[src/rtl/prio_arbiter_pkg.sv]
// Shared types and constants for the prio_arbiter block.
// Covers the FSM state encoding and the selection-mode constants.
package prio_arbiter_pkg;

    typedef enum logic {
        IDLE  = 1'b0,
        GRANT = 1'b1
    } state_t;

    localparam int MODE_FIXED = 0;
    localparam int MODE_RR    = 1;

endpackage

[src/rtl/prio_arbiter_if.sv]
// Requester-side bus of the arbiter: request lines, release strobe, and the held grant.
interface prio_arbiter_if #(
    parameter int N = 8
);
    localparam int W = $clog2(N);

    // Protocol: requesters raise req[i] and keep it up until granted. The grant
    // (gnt_vld/gnt_idx/gnt_oh) is held until the owner pulses done for one cycle
    // or the hold timeout forces a release (tmo pulses the cycle after). done is
    // ignored while gnt_vld=0.
    logic [N-1:0] req;
    logic         done;
    logic         gnt_vld;
    logic [W-1:0] gnt_idx;
    logic [N-1:0] gnt_oh;
    logic         tmo;

    modport master (output req, done, input gnt_vld, gnt_idx, gnt_oh, tmo);
    modport slave  (input req, done, output gnt_vld, gnt_idx, gnt_oh, tmo);

endinterface

[src/rtl/prio_arbiter_pick.sv]
// Combinational picker: the highest set bit of vec when vec is rotated so
// that bit 'start' sits at the top; idx is returned in un-rotated numbering.
module prio_pick #(
    parameter int N = 8,
    parameter int W = $clog2(N)
) (
    input  logic [N-1:0] vec,
    input  logic [W-1:0] start,
    output logic         found,
    output logic [W-1:0] idx
);

    logic [N-1:0] rot;
    int           pos;

    always_comb begin
        rot = '0;
        for (int j = 0; j < N; j++) begin
            rot[j] = vec[(int'(start) + 1 + j) % N];
        end

        found = |rot;
        pos   = 0;
        for (int j = 0; j < N; j++) begin
            if (rot[j]) pos = j;
        end

        idx = W'((int'(start) + 1 + pos) % N);
    end

endmodule

[src/rtl/prio_arbiter.sv]
// Registered N-way arbiter with held grants: fixed highest-index or round-robin
// selection, released by done or an optional hold timeout.
module prio_arbiter
    import prio_arbiter_pkg::*;
#(
    parameter int N   = 8,
    parameter int RR  = 0,
    parameter int TMO = 0
) (
    input  logic            clk,
    input  logic            rst_n,
    prio_arbiter_if.slave   bus,
    output state_t          dbg_state
);

    localparam int W  = $clog2(N);
    localparam int CW = (TMO > 1) ? $clog2(TMO) : 1;

    state_t        state_q;
    logic [CW-1:0] cnt_q;
    logic [W-1:0]  last_q;
    logic          vld_q;
    logic [W-1:0]  idx_q;
    logic [N-1:0]  oh_q;
    logic          tmo_q;

    logic [W-1:0]  start;
    logic          found;
    logic [W-1:0]  sel;
    logic          tmo_hit;
    logic          rel;

    // Round-robin searches from last-1 downwards, so last itself is tried last.
    always_comb begin
        if (RR == MODE_RR) begin
            start = (last_q == '0) ? W'(N - 1) : last_q - W'(1);
        end else begin
            start = W'(N - 1);
        end
    end

    prio_pick #(.N(N), .W(W)) u_pick (
        .vec   (bus.req),
        .start (start),
        .found (found),
        .idx   (sel)
    );

    assign tmo_hit = (TMO != 0) && (cnt_q == CW'(TMO - 1));
    assign rel     = bus.done || tmo_hit;

    always_ff @(posedge clk) begin
        if (!rst_n) begin
            state_q <= IDLE;
            cnt_q   <= '0;
            last_q  <= '0;
            vld_q   <= 1'b0;
            idx_q   <= '0;
            oh_q    <= '0;
            tmo_q   <= 1'b0;
        end else begin
            tmo_q <= 1'b0;
            case (state_q)
                IDLE: begin
                    if (found) begin
                        state_q <= GRANT;
                        cnt_q   <= '0;
                        last_q  <= sel;
                        vld_q   <= 1'b1;
                        idx_q   <= sel;
                        oh_q    <= N'(1) << sel;
                    end
                end
                GRANT: begin
                    cnt_q <= cnt_q + CW'(1);
                    if (rel) begin
                        // done has priority: a coinciding timeout is not flagged.
                        tmo_q <= tmo_hit && !bus.done;
                        if (found) begin
                            cnt_q  <= '0;
                            last_q <= sel;
                            idx_q  <= sel;
                            oh_q   <= N'(1) << sel;
                        end else begin
                            state_q <= IDLE;
                            vld_q   <= 1'b0;
                            idx_q   <= '0;
                            oh_q    <= '0;
                        end
                    end
                end
                default: state_q <= IDLE;
            endcase
        end
    end

    assign bus.gnt_vld = vld_q;
    assign bus.gnt_idx = idx_q;
    assign bus.gnt_oh  = oh_q;
    assign bus.tmo     = tmo_q;
    assign dbg_state   = state_q;

endmodule

[src/flat_wrapper.sv]
// flat-port wrapper written by rule: the top's interface ports become plain ports
module prio_arbiter_flat import prio_arbiter_pkg::*;
#(
    parameter int N   = 8,
    parameter int RR  = 0,
    parameter int TMO = 0
)
  (clk, rst_n, dbg_state, bus_req, bus_done, bus_gnt_vld, bus_gnt_idx, bus_gnt_oh, bus_tmo);
  prio_arbiter_if #(.N(N)) bus_i ();
  input  logic clk;
  input  logic rst_n;
  output state_t dbg_state;
  input wire logic [$bits(bus_i.req)-1:0] bus_req;
  input wire logic [$bits(bus_i.done)-1:0] bus_done;
  output wire logic [$bits(bus_i.gnt_vld)-1:0] bus_gnt_vld;
  output wire logic [$bits(bus_i.gnt_idx)-1:0] bus_gnt_idx;
  output wire logic [$bits(bus_i.gnt_oh)-1:0] bus_gnt_oh;
  output wire logic [$bits(bus_i.tmo)-1:0] bus_tmo;
  assign bus_i.req = bus_req;
  assign bus_i.done = bus_done;
  assign bus_gnt_vld = bus_i.gnt_vld;
  assign bus_gnt_idx = bus_i.gnt_idx;
  assign bus_gnt_oh = bus_i.gnt_oh;
  assign bus_tmo = bus_i.tmo;
  prio_arbiter #(.N(N), .RR(RR), .TMO(TMO)) u_core (.clk(clk), .rst_n(rst_n), .bus(bus_i), .dbg_state(dbg_state));
endmodule
[config.mk]
export PLATFORM = ihp-sg13g2
export DESIGN_NAME = prio_arbiter_flat
export DESIGN_NICKNAME = d
export VERILOG_FILES = /design/src/rtl/prio_arbiter_pkg.sv /design/src/rtl/prio_arbiter_if.sv /design/src/rtl/prio_arbiter_pick.sv /design/src/rtl/prio_arbiter.sv /design/src/flat_wrapper.sv
export SDC_FILE = /design/constraint.sdc
export NUM_CORES = 1
export LEC_CHECK = 0
export ABC_AREA = 1
export BUFFER_PORTS_ARGS = -buffer_cell sg13g2_buf_2
export CORE_MARGIN = 20
export CORE_UTILIZATION = 32
export DETAILED_ROUTE_END_ITERATION = 12
export GPL_ROUTABILITY_DRIVEN = 0
export GPL_TIMING_DRIVEN = 0
export PLACE_DENSITY_LB_ADDON = 0.05
export RECOVER_POWER = 25
export SYNTH_ARGS = -nofsm -noshare
export SYNTH_HDL_FRONTEND = slang
export SYNTH_SLANG_ARGS = --single-unit
export TNS_END_PERCENT = 100
[constraint.sdc]
create_clock -name clk -period 1.65 [get_ports clk]
set_clock_uncertainty 0.05 [all_clocks]
set_input_delay 0.0825 -clock clk [delete_from_list [all_inputs] [get_ports clk]]
set_output_delay 0.0825 -clock clk [all_outputs]
set_load 0.01 [all_outputs]
After elaboration in Yosys (flattened, before gate mapping) --
Cells that the tools add are included.
Storage, ports and cells: output and inout bits 14, memory bits (writable) 0, bits of input ports 11, bits in latches 0, flip-flop bits (word level) 13, memories 0, ROM bits 0
Operators by class: div/mod/pow operators 0, shift-type cells 1, reductions and logical operators 3, add/sub/neg operators 1, multipliers 0, eq/ne operators 3, bitwise logic cells 1, muxes and demuxes 22, $lt $le $gt $ge 0
Operators with widths (count):
- two-way mux 3 bit | 9
- two-way mux 8 bit | 3
- case mux 8 bit (2 select lines) | 1
- OR reduction 8 bit | 1
- left shift 1 x 3 -> 8 bit (first input constant) | 1
- two-way mux 1 bit | 6
- case mux 3 bit (2 select lines) | 1
- inequality test 2 bit (second input constant) | 2
- case mux 1 bit (2 select lines) | 2
- adder 1 x 3 -> 3 bit (first input constant) | 1
- AND reduction 3 bit | 1
- inequality test 2 x 1 -> 1 bit (second input constant) | 1
- AND reduction 2 bit | 1
- NOT 1 bit | 1

Depth between registers and ports, before layout --
Gate-level depths: netlist (run 1).
depth in word-level cells 12, gate-level depth with buffers 9

Cells and area by module --
A second synthesis (run 1) with hierarchy kept.
Second synthesis, totals: cell total of the unflattened synthesis 221, area, all modules 2346.0 µm²
By module, submodules not included:
- prio_arbiter | instances 1, cells an instance 79, area each 1195.7 µm²
- prio_pick | instances 1, cells an instance 142, area each 1150.3 µm²

Least setup slack after synthesis (run 1) --
No wires, ideal clock.
kind input-to-reg, start point input bus_req[7], end point register u_core.idx_q[0] (netlist: u_core.bus.gnt_idx[0]), stages 7, required time 1474 ps, library setup time 126 ps, arrival 619 ps, path slack 855 ps, path through nor2_2 > nand2_2 > nor2_2 > inv_2 > a21oi_2 > nand2_1 > a21oi_1
On the way: cells in the longest elaborated chain, start to end 5, elaborated cells between the ends (all ways) 9
RTL lines:
- from (decl) | RTL line flat_wrapper.sv:13 | input wire logic [$bits(bus_i.req)-1:0] bus_req;
- two-way mux 3 bit | RTL line prio_arbiter_pick.sv:25 | if (rot[j]) pos = j;
- adder 1 x 3 -> 3 bit | RTL line prio_arbiter_pick.sv:28 | idx = W'((int'(start) + 1 + pos) % N);
- two-way mux 3 bit | RTL line prio_arbiter.sv:79 | if (found) begin
- two-way mux 3 bit | RTL line prio_arbiter.sv:76 | if (rel) begin
- case mux 3 bit (2 select lines) | RTL line prio_arbiter.sv:63 | case (state_q)
- to (signal assigned) | RTL line prio_arbiter.sv:70 | idx_q <= sel;
- to (signal assigned) | RTL line prio_arbiter.sv:82 | idx_q <= sel;
- to (decl) | RTL line prio_arbiter.sv:23 | logic [W-1:0] idx_q;
Parallel ways exist; a longest one is shown, timed or not. The select of a mux whose other input is x is not followed. A chain may end at the register's enable or synchronous reset.

Final worst setup path (run 1) --
start point register u_core.state_q (netlist: u_core.dbg_state), end point register u_core.idx_q[1] (netlist: u_core.bus.gnt_idx[1])
On the way: cells in the longest elaborated chain, start to end 3, elaborated cells between the ends (all ways) 5
RTL lines:
- from (decl) | RTL line prio_arbiter.sv:19 | state_t state_q;
- from (signal assigned) | RTL line prio_arbiter.sv:54 | state_q <= IDLE;
- from (signal assigned) | RTL line prio_arbiter.sv:66 | state_q <= GRANT;
- from (signal assigned) | RTL line prio_arbiter.sv:85 | state_q <= IDLE;
- NOT 1 bit | RTL line prio_arbiter.sv:63
- inequality test 2 x 1 -> 1 bit (no line)
- AND reduction 2 bit (no line)
Parallel ways exist; a longest one is shown, timed or not.

==> run metrics, run 1 <==
Root Driver=buf_2; worst slew pin tran=0.163 ns; Syn. warnings=1; Syn Inst Count=91; Final Routed Wirelength=approximately 2.4 mm; Skew-Pair Late Insertion Delay=0.17 ns; Startpoint Class=flip-flop; CP arrival=0.93 ns; Setup TNS=0 ns; crit path kind=flip-flop to flip-flop; drc violations=0; #FFs+latches synth=13; ratio of cells with drive above 1 in the final layout=22.6%; maximum vdd drop=3950 µV; placed wire-length estimate=2.04 mm; Layout Area Growth over Synthesis=26.9%; crit end category=flip-flop; Slew Viols, Final=0; post-route ant nets=0; RSZ-0062 raised after global routing=no; Max Root-Sink Buffers=2; grt total ovfl=0; vias in the first global route=around 680; total iterations of the first detailed-routing run=4; minimum clock period=0.932 ns; syn avg cell area=13.9 µm²; Die W=103 µm; post-CTS setup buffer count=0; routed via count=619; Synth area leaders=dfrbpq_1, nand2_1, a21oi_1; initial antenna violation count=0; clock sink total=13; PostCTS Resize Cnt=0; port buffer count=23; worst hold slack=0.0320 ns; Post-Syn Area=1260 µm²; first-pass GRT wire length=4.02 mm; CTS tree=done; HP Class=primary input to flip-flop; max-fanout violation count=0; final net count=around 150; WHS Path Cells=3; routed len/inst=18.1 µm; Yosys top cell by area=dfrbpq_1; Num CTS Buffers=3; num rows=15; maximum capacitance violations=0; final hold viol count=0; gr usage total=3.49%; fin util=45.3%; Starting Density=35.7%; core box area=3540 µm²; 1st-iter DRT viols=36; post-synth top area share=50.4%; Finished Cell Area=1600 µm²; H-tree depth=1; WP data required=1.65 ns; I/O pins=25; Fmax achieved=1070 MHz; Chip Height=slightly above 100 µm; vias per cell=4.65; reg2reg path depth=6; ant diodes=0; Die ar.=10600 µm²; post-synth cell types=17; leak pwr=0.122 µW; largest net degree at the start of global routing=9; pwr dens=between 300 and 400 nW/µm²; Tapcells=0; Clock transition at path regs=0.08 ns; run status=complete, no violations; setup violators final=0; total power=613 µW; Seq/Total Area, Yosys=50.4%; # hold bufs at CTS=0; Post-DP Area=1580 µm²; Worst slew margin=about 94%; CP Max Fanout=8; final period utilization=56.5%
## layout by cell type, fill, tap and decap left out, drive strengths merged, types with 2 or more instances in the layout
cell type  netlist  final
nor2b            3      3
nand3            2      2
nand2b           3      3
tiehi            1     13
o21ai            4      4
nand2           28     28
a21oi           12     12
inv             12     13
nor2            10     10
buf              1     30
dfrbpq          13     13
## synthesized netlist by cell type
library cell,n
dfrbpq_1,13
a21oi_1,11
nand2_1,24
tiehi,1
a21oi_2,1
o21ai_1,4
nor2b_1,3
inv_2,1
nor2_1,6
nor3_1,1
nand2_2,4
nand3_1,2
buf_1,1
nand2b_1,3
inv_1,11
nor2_2,4
tielo,1
## area by class of cell
class / count / area [µm²]
Clock inverter: 1 / 5.44
Sequential cell: 13 / 637
Multi-Input combinational cell: 63 / 537
Clock buffer: 3 / 27.2
Fill cell: 248 / 1940
Inverter: 12 / 67.1
Timing Repair Buffer: 26 / 220
Tie cell: 14 / 102
Buffer: 1 / 7.26
## metrics by stage
stage	cells	setup slack, ns
floorplan	103	0.855
global placement	126	0.608
detailed placement	129	0.548
CTS	133	0.694
global route	133	0.607
finish	133	0.718
## registers in the layout, summed over array words and instances, names as in the netlist
signal and count:
u_core.bus.gnt_vld 1, u_core.dbg_state 1, u_core.bus.gnt_oh 8, u_core.bus.gnt_idx 3
## final timing paths
kind / to / from / slack, ns
max: u_core.bus.gnt_idx[1]$_SDFFE_PN0P_ / u_core.dbg_state$_SDFF_PN0_ / 0.72
min: u_core.bus.gnt_vld$_SDFFE_PN0P_ / rst_n / 0.03
max reg2reg: u_core.bus.gnt_idx[1]$_SDFFE_PN0P_ / u_core.dbg_state$_SDFF_PN0_ / 0.72
min reg2reg: u_core.bus.gnt_vld$_SDFFE_PN0P_ / u_core.bus.gnt_vld$_SDFFE_PN0P_ / 0.24
## where the power goes
part | switching, µW | internal (µW)
clock network | 64.6 | 38.4
registers | 4.61 | 438
logic | 40.3 | 26.9
total | 109 | 503
## critical path, cell delays in order (launching register included)
cell and delay, ns:
dfrbpq_1 0.22, nand2_1 0.08, inv_1 0.05, a21oi_2 0.08, buf_1 0.18, nand2_1 0.08, a21oi_1 0.07
## layer usage
layer / track usage, % / vias up / wire (µm) / part of all wire [%]
Metal5: 0 / - / 0 / 0
Metal4: 0 / 0 / 6 / 0.25
Metal3: 6.09 / 2 / 1160 / 48
Metal2: 8.09 / 258 / 1240 / 51
Metal1: - / 359 / - / -
## cells by family (layout without fill, tap and decap cells)
logic type / after synthesis / after routing / synth area share, %
other cells: 2 / 14 / 1.15
compound gates: 16 / 16 / 11.9
buf+inv: 13 / 43 / 5.89
simple gates: 47 / 47 / 30.6
flops: 13 / 13 / 50.4
(Power assumes the default switching activity.)
==> run 2: changes to the inputs <==
==> constraint.sdc (replaced) <==
create_clock -name clk -period 0.85 [get_ports clk]
set_clock_uncertainty 0.05 [all_clocks]
set_input_delay 0.0425 -clock clk [delete_from_list [all_inputs] [get_ports clk]]
set_output_delay 0.0425 -clock clk [all_outputs]
set_load 0.01 [all_outputs]
==> run 2 against run 1 <==
Effect of this change:
- register-to-register slack got worse by 0.66 ns
- critical path type unchanged
- clock power increased by 97%
- power is 98% higher
- routed wire length is 1.5% higher
- via count rose by 1.9%
- final area rose by 4.2%
- critical path depth is the same
- largest power group unchanged
- largest cell class unchanged
- maximum frequency grew 18%
- global-route usage about the same
- die area stayed put
- sequential share of layout area shrank 1.5 points
- non-clock buffer count rose by 2
==> run metrics, run 2 (same netlist as run 1, synthesis figures left out) <==
placed wire-length estimate=2.04 mm (unchanged); Worst slew margin=95.0% (+1.5 points); Die W=103 µm (unchanged); DR top layer=Metal4; CTS tree=done; core box area=3540 µm² (unchanged); Hold Path Origin=bus_req[7]; port buffer count=23 (unchanged); Chip Height=103 µm (unchanged); WP data required=0.85 ns (-0.80 ns); Skew-Pair Late Insertion Delay=0.18 ns (about the same); fillers=248 (unchanged); gr usage total=3.50% (+0.0098 points); maximum capacitance violations=0 (unchanged); initial antenna violation count=0 (unchanged); post-route ant nets=0 (unchanged); WL Metal2=1.27 mm (+2.7%); Tapcells=0 (unchanged); Num CTS Buffers=3 (unchanged); CP arrival=0.79 ns (-0.14 ns); pwr dens=725 nW/µm² (+90%); max-fanout violation count=0 (unchanged); crit path kind=flip-flop to flip-flop; run status=complete, no violations; dpl cells=129 (unchanged); Layout Area Growth over Synthesis=32.2%; FF+latch area=639 µm² (+0.28%); WL Metal4=10 µm (+67%); Final Routed Wirelength=2.44 mm (+1.5%); largest net degree at the start of global routing=9 (unchanged); reg2reg path depth=6 (unchanged); clock sink total=13 (unchanged); final net count=147 (+1.4%); r2r startpoint=u_core.dbg_state$_SDFF_PN0_; CP Max Fanout=8 (unchanged); ratio of cells with drive above 1 in the final layout=27.4% (+4.9 points); num rows=15 (unchanged); Starting Density=35.7% (unchanged); maximum vdd drop=4340 µV (+9.9%); Clock transition at path regs=0.08 ns (about the same); Max Root-Sink Buffers=2 (unchanged); final period utilization=93.1% (+37 points); H-tree depth=1 (unchanged); drc violations=0 (unchanged); worst hold slack=0.0210 ns (-0.0110 ns); multi-input combinational cell area=541 µm² (+0.68%); Die ar.=10600 µm² (unchanged); leak pwr=0.119 µW (-2.6%); crit path from=u_core.dbg_state$_SDFF_PN0_; total iterations of the first detailed-routing run=4 (unchanged); HP Class=primary input to flip-flop; minimum clock period=0.792 ns (-0.140 ns); commonest cells after routing, fill and taps aside=nand2_1, buf_2, tiehi; commonest non-fill, non-tap cell in the layout=nand2_1; total power=1210 µW (+98%); ant diodes=0 (unchanged); Startpoint Class=flip-flop; Root Driver=buf_2; vias in the first global route=684 (+0.15%); routed via count=631 (+1.9%); grt total ovfl=0 (unchanged); Largest register FFs=8 (unchanged); Metal3 wire len=1.16 mm (about the same); first-pass GRT wire length=4.04 mm (+0.37%); vias per cell=4.67 (+0.43%); final hold viol count=0 (unchanged); setup violators final=0 (unchanged); worst slew pin tran=0.125 ns (-0.0376 ns); routed len/inst=18.1 µm (about the same); crit end category=flip-flop; WHS Path Cells=3 (unchanged); Slew Viols, Final=0 (unchanged); Fmax achieved=1260 MHz (+18%); fin util=47.2% (+1.9 points); 1st-iter DRT viols=30 (-17%); I/O pins=25 (unchanged); Final Non-Filler Cells=135 (+1.5%)
[run 2: final timing paths]
kind         slack, ns                                  to
max               0.06  u_core.bus.gnt_idx[1]$_SDFFE_PN0P_
min               0.02   u_core.bus.gnt_oh[7]$_SDFFE_PN0P_
max reg2reg       0.06  u_core.bus.gnt_idx[1]$_SDFFE_PN0P_
min reg2reg       0.25     u_core.bus.gnt_vld$_SDFFE_PN0P_
[run 2: where the power goes]
group	total, µW	internal [µW]	switching (µW)
Clock	203	74.7	129
Sequential	860	850	9.34
Combinational	148	66.6	80.9
Total	1210	992	219
[run 2: area by class of cell]
type | instances | area share [%]
plain buffers | 1 | 0.435
clock buffers | 3 | 1.63
clock inverters | 1 | 0.326
inverters | 12 | 4.13
multi-input cells | 63 | 32.4
flip-flops and latches | 13 | 38.3
tie cells | 14 | 6.09
repair buffers | 28 | 16.7
[run 2: per-stage QoR]
step                worst slack, ns  area [µm²]  TNS (ns)
floorplan                    0.0929        1350         0
global placement             -0.152        1560     -1.53
detailed placement           -0.212        1580     -1.95
CTS                        0.000135        1650         0
global route               -0.00277        1670  -0.00386
finish                       0.0584        1670         0
[run 2: critical path: stages, from the launching register on]
cell and delay (ns):
dfrbpq_2 0.22, nand2_2 0.05, inv_1 0.04, a21oi_2 0.09
buf_8 0.10, nand2_1 0.05, a21oi_1 0.07
[run 2: what timing repair did]
item,in CTS,in global routing
setup buffers,0,1
endpoints found under the hold margin,3,0
pin swaps,0,0
resized for setup,5,5
hold buffers,1,0
endpoints found under the setup margin,10,10
[run 2: layer usage]
metal   up-vias  global-route usage (%)
Metal5        -                       0
Metal4        0                       0
Metal3        4                    6.13
Metal2      262                    8.09
Metal1      365                       -
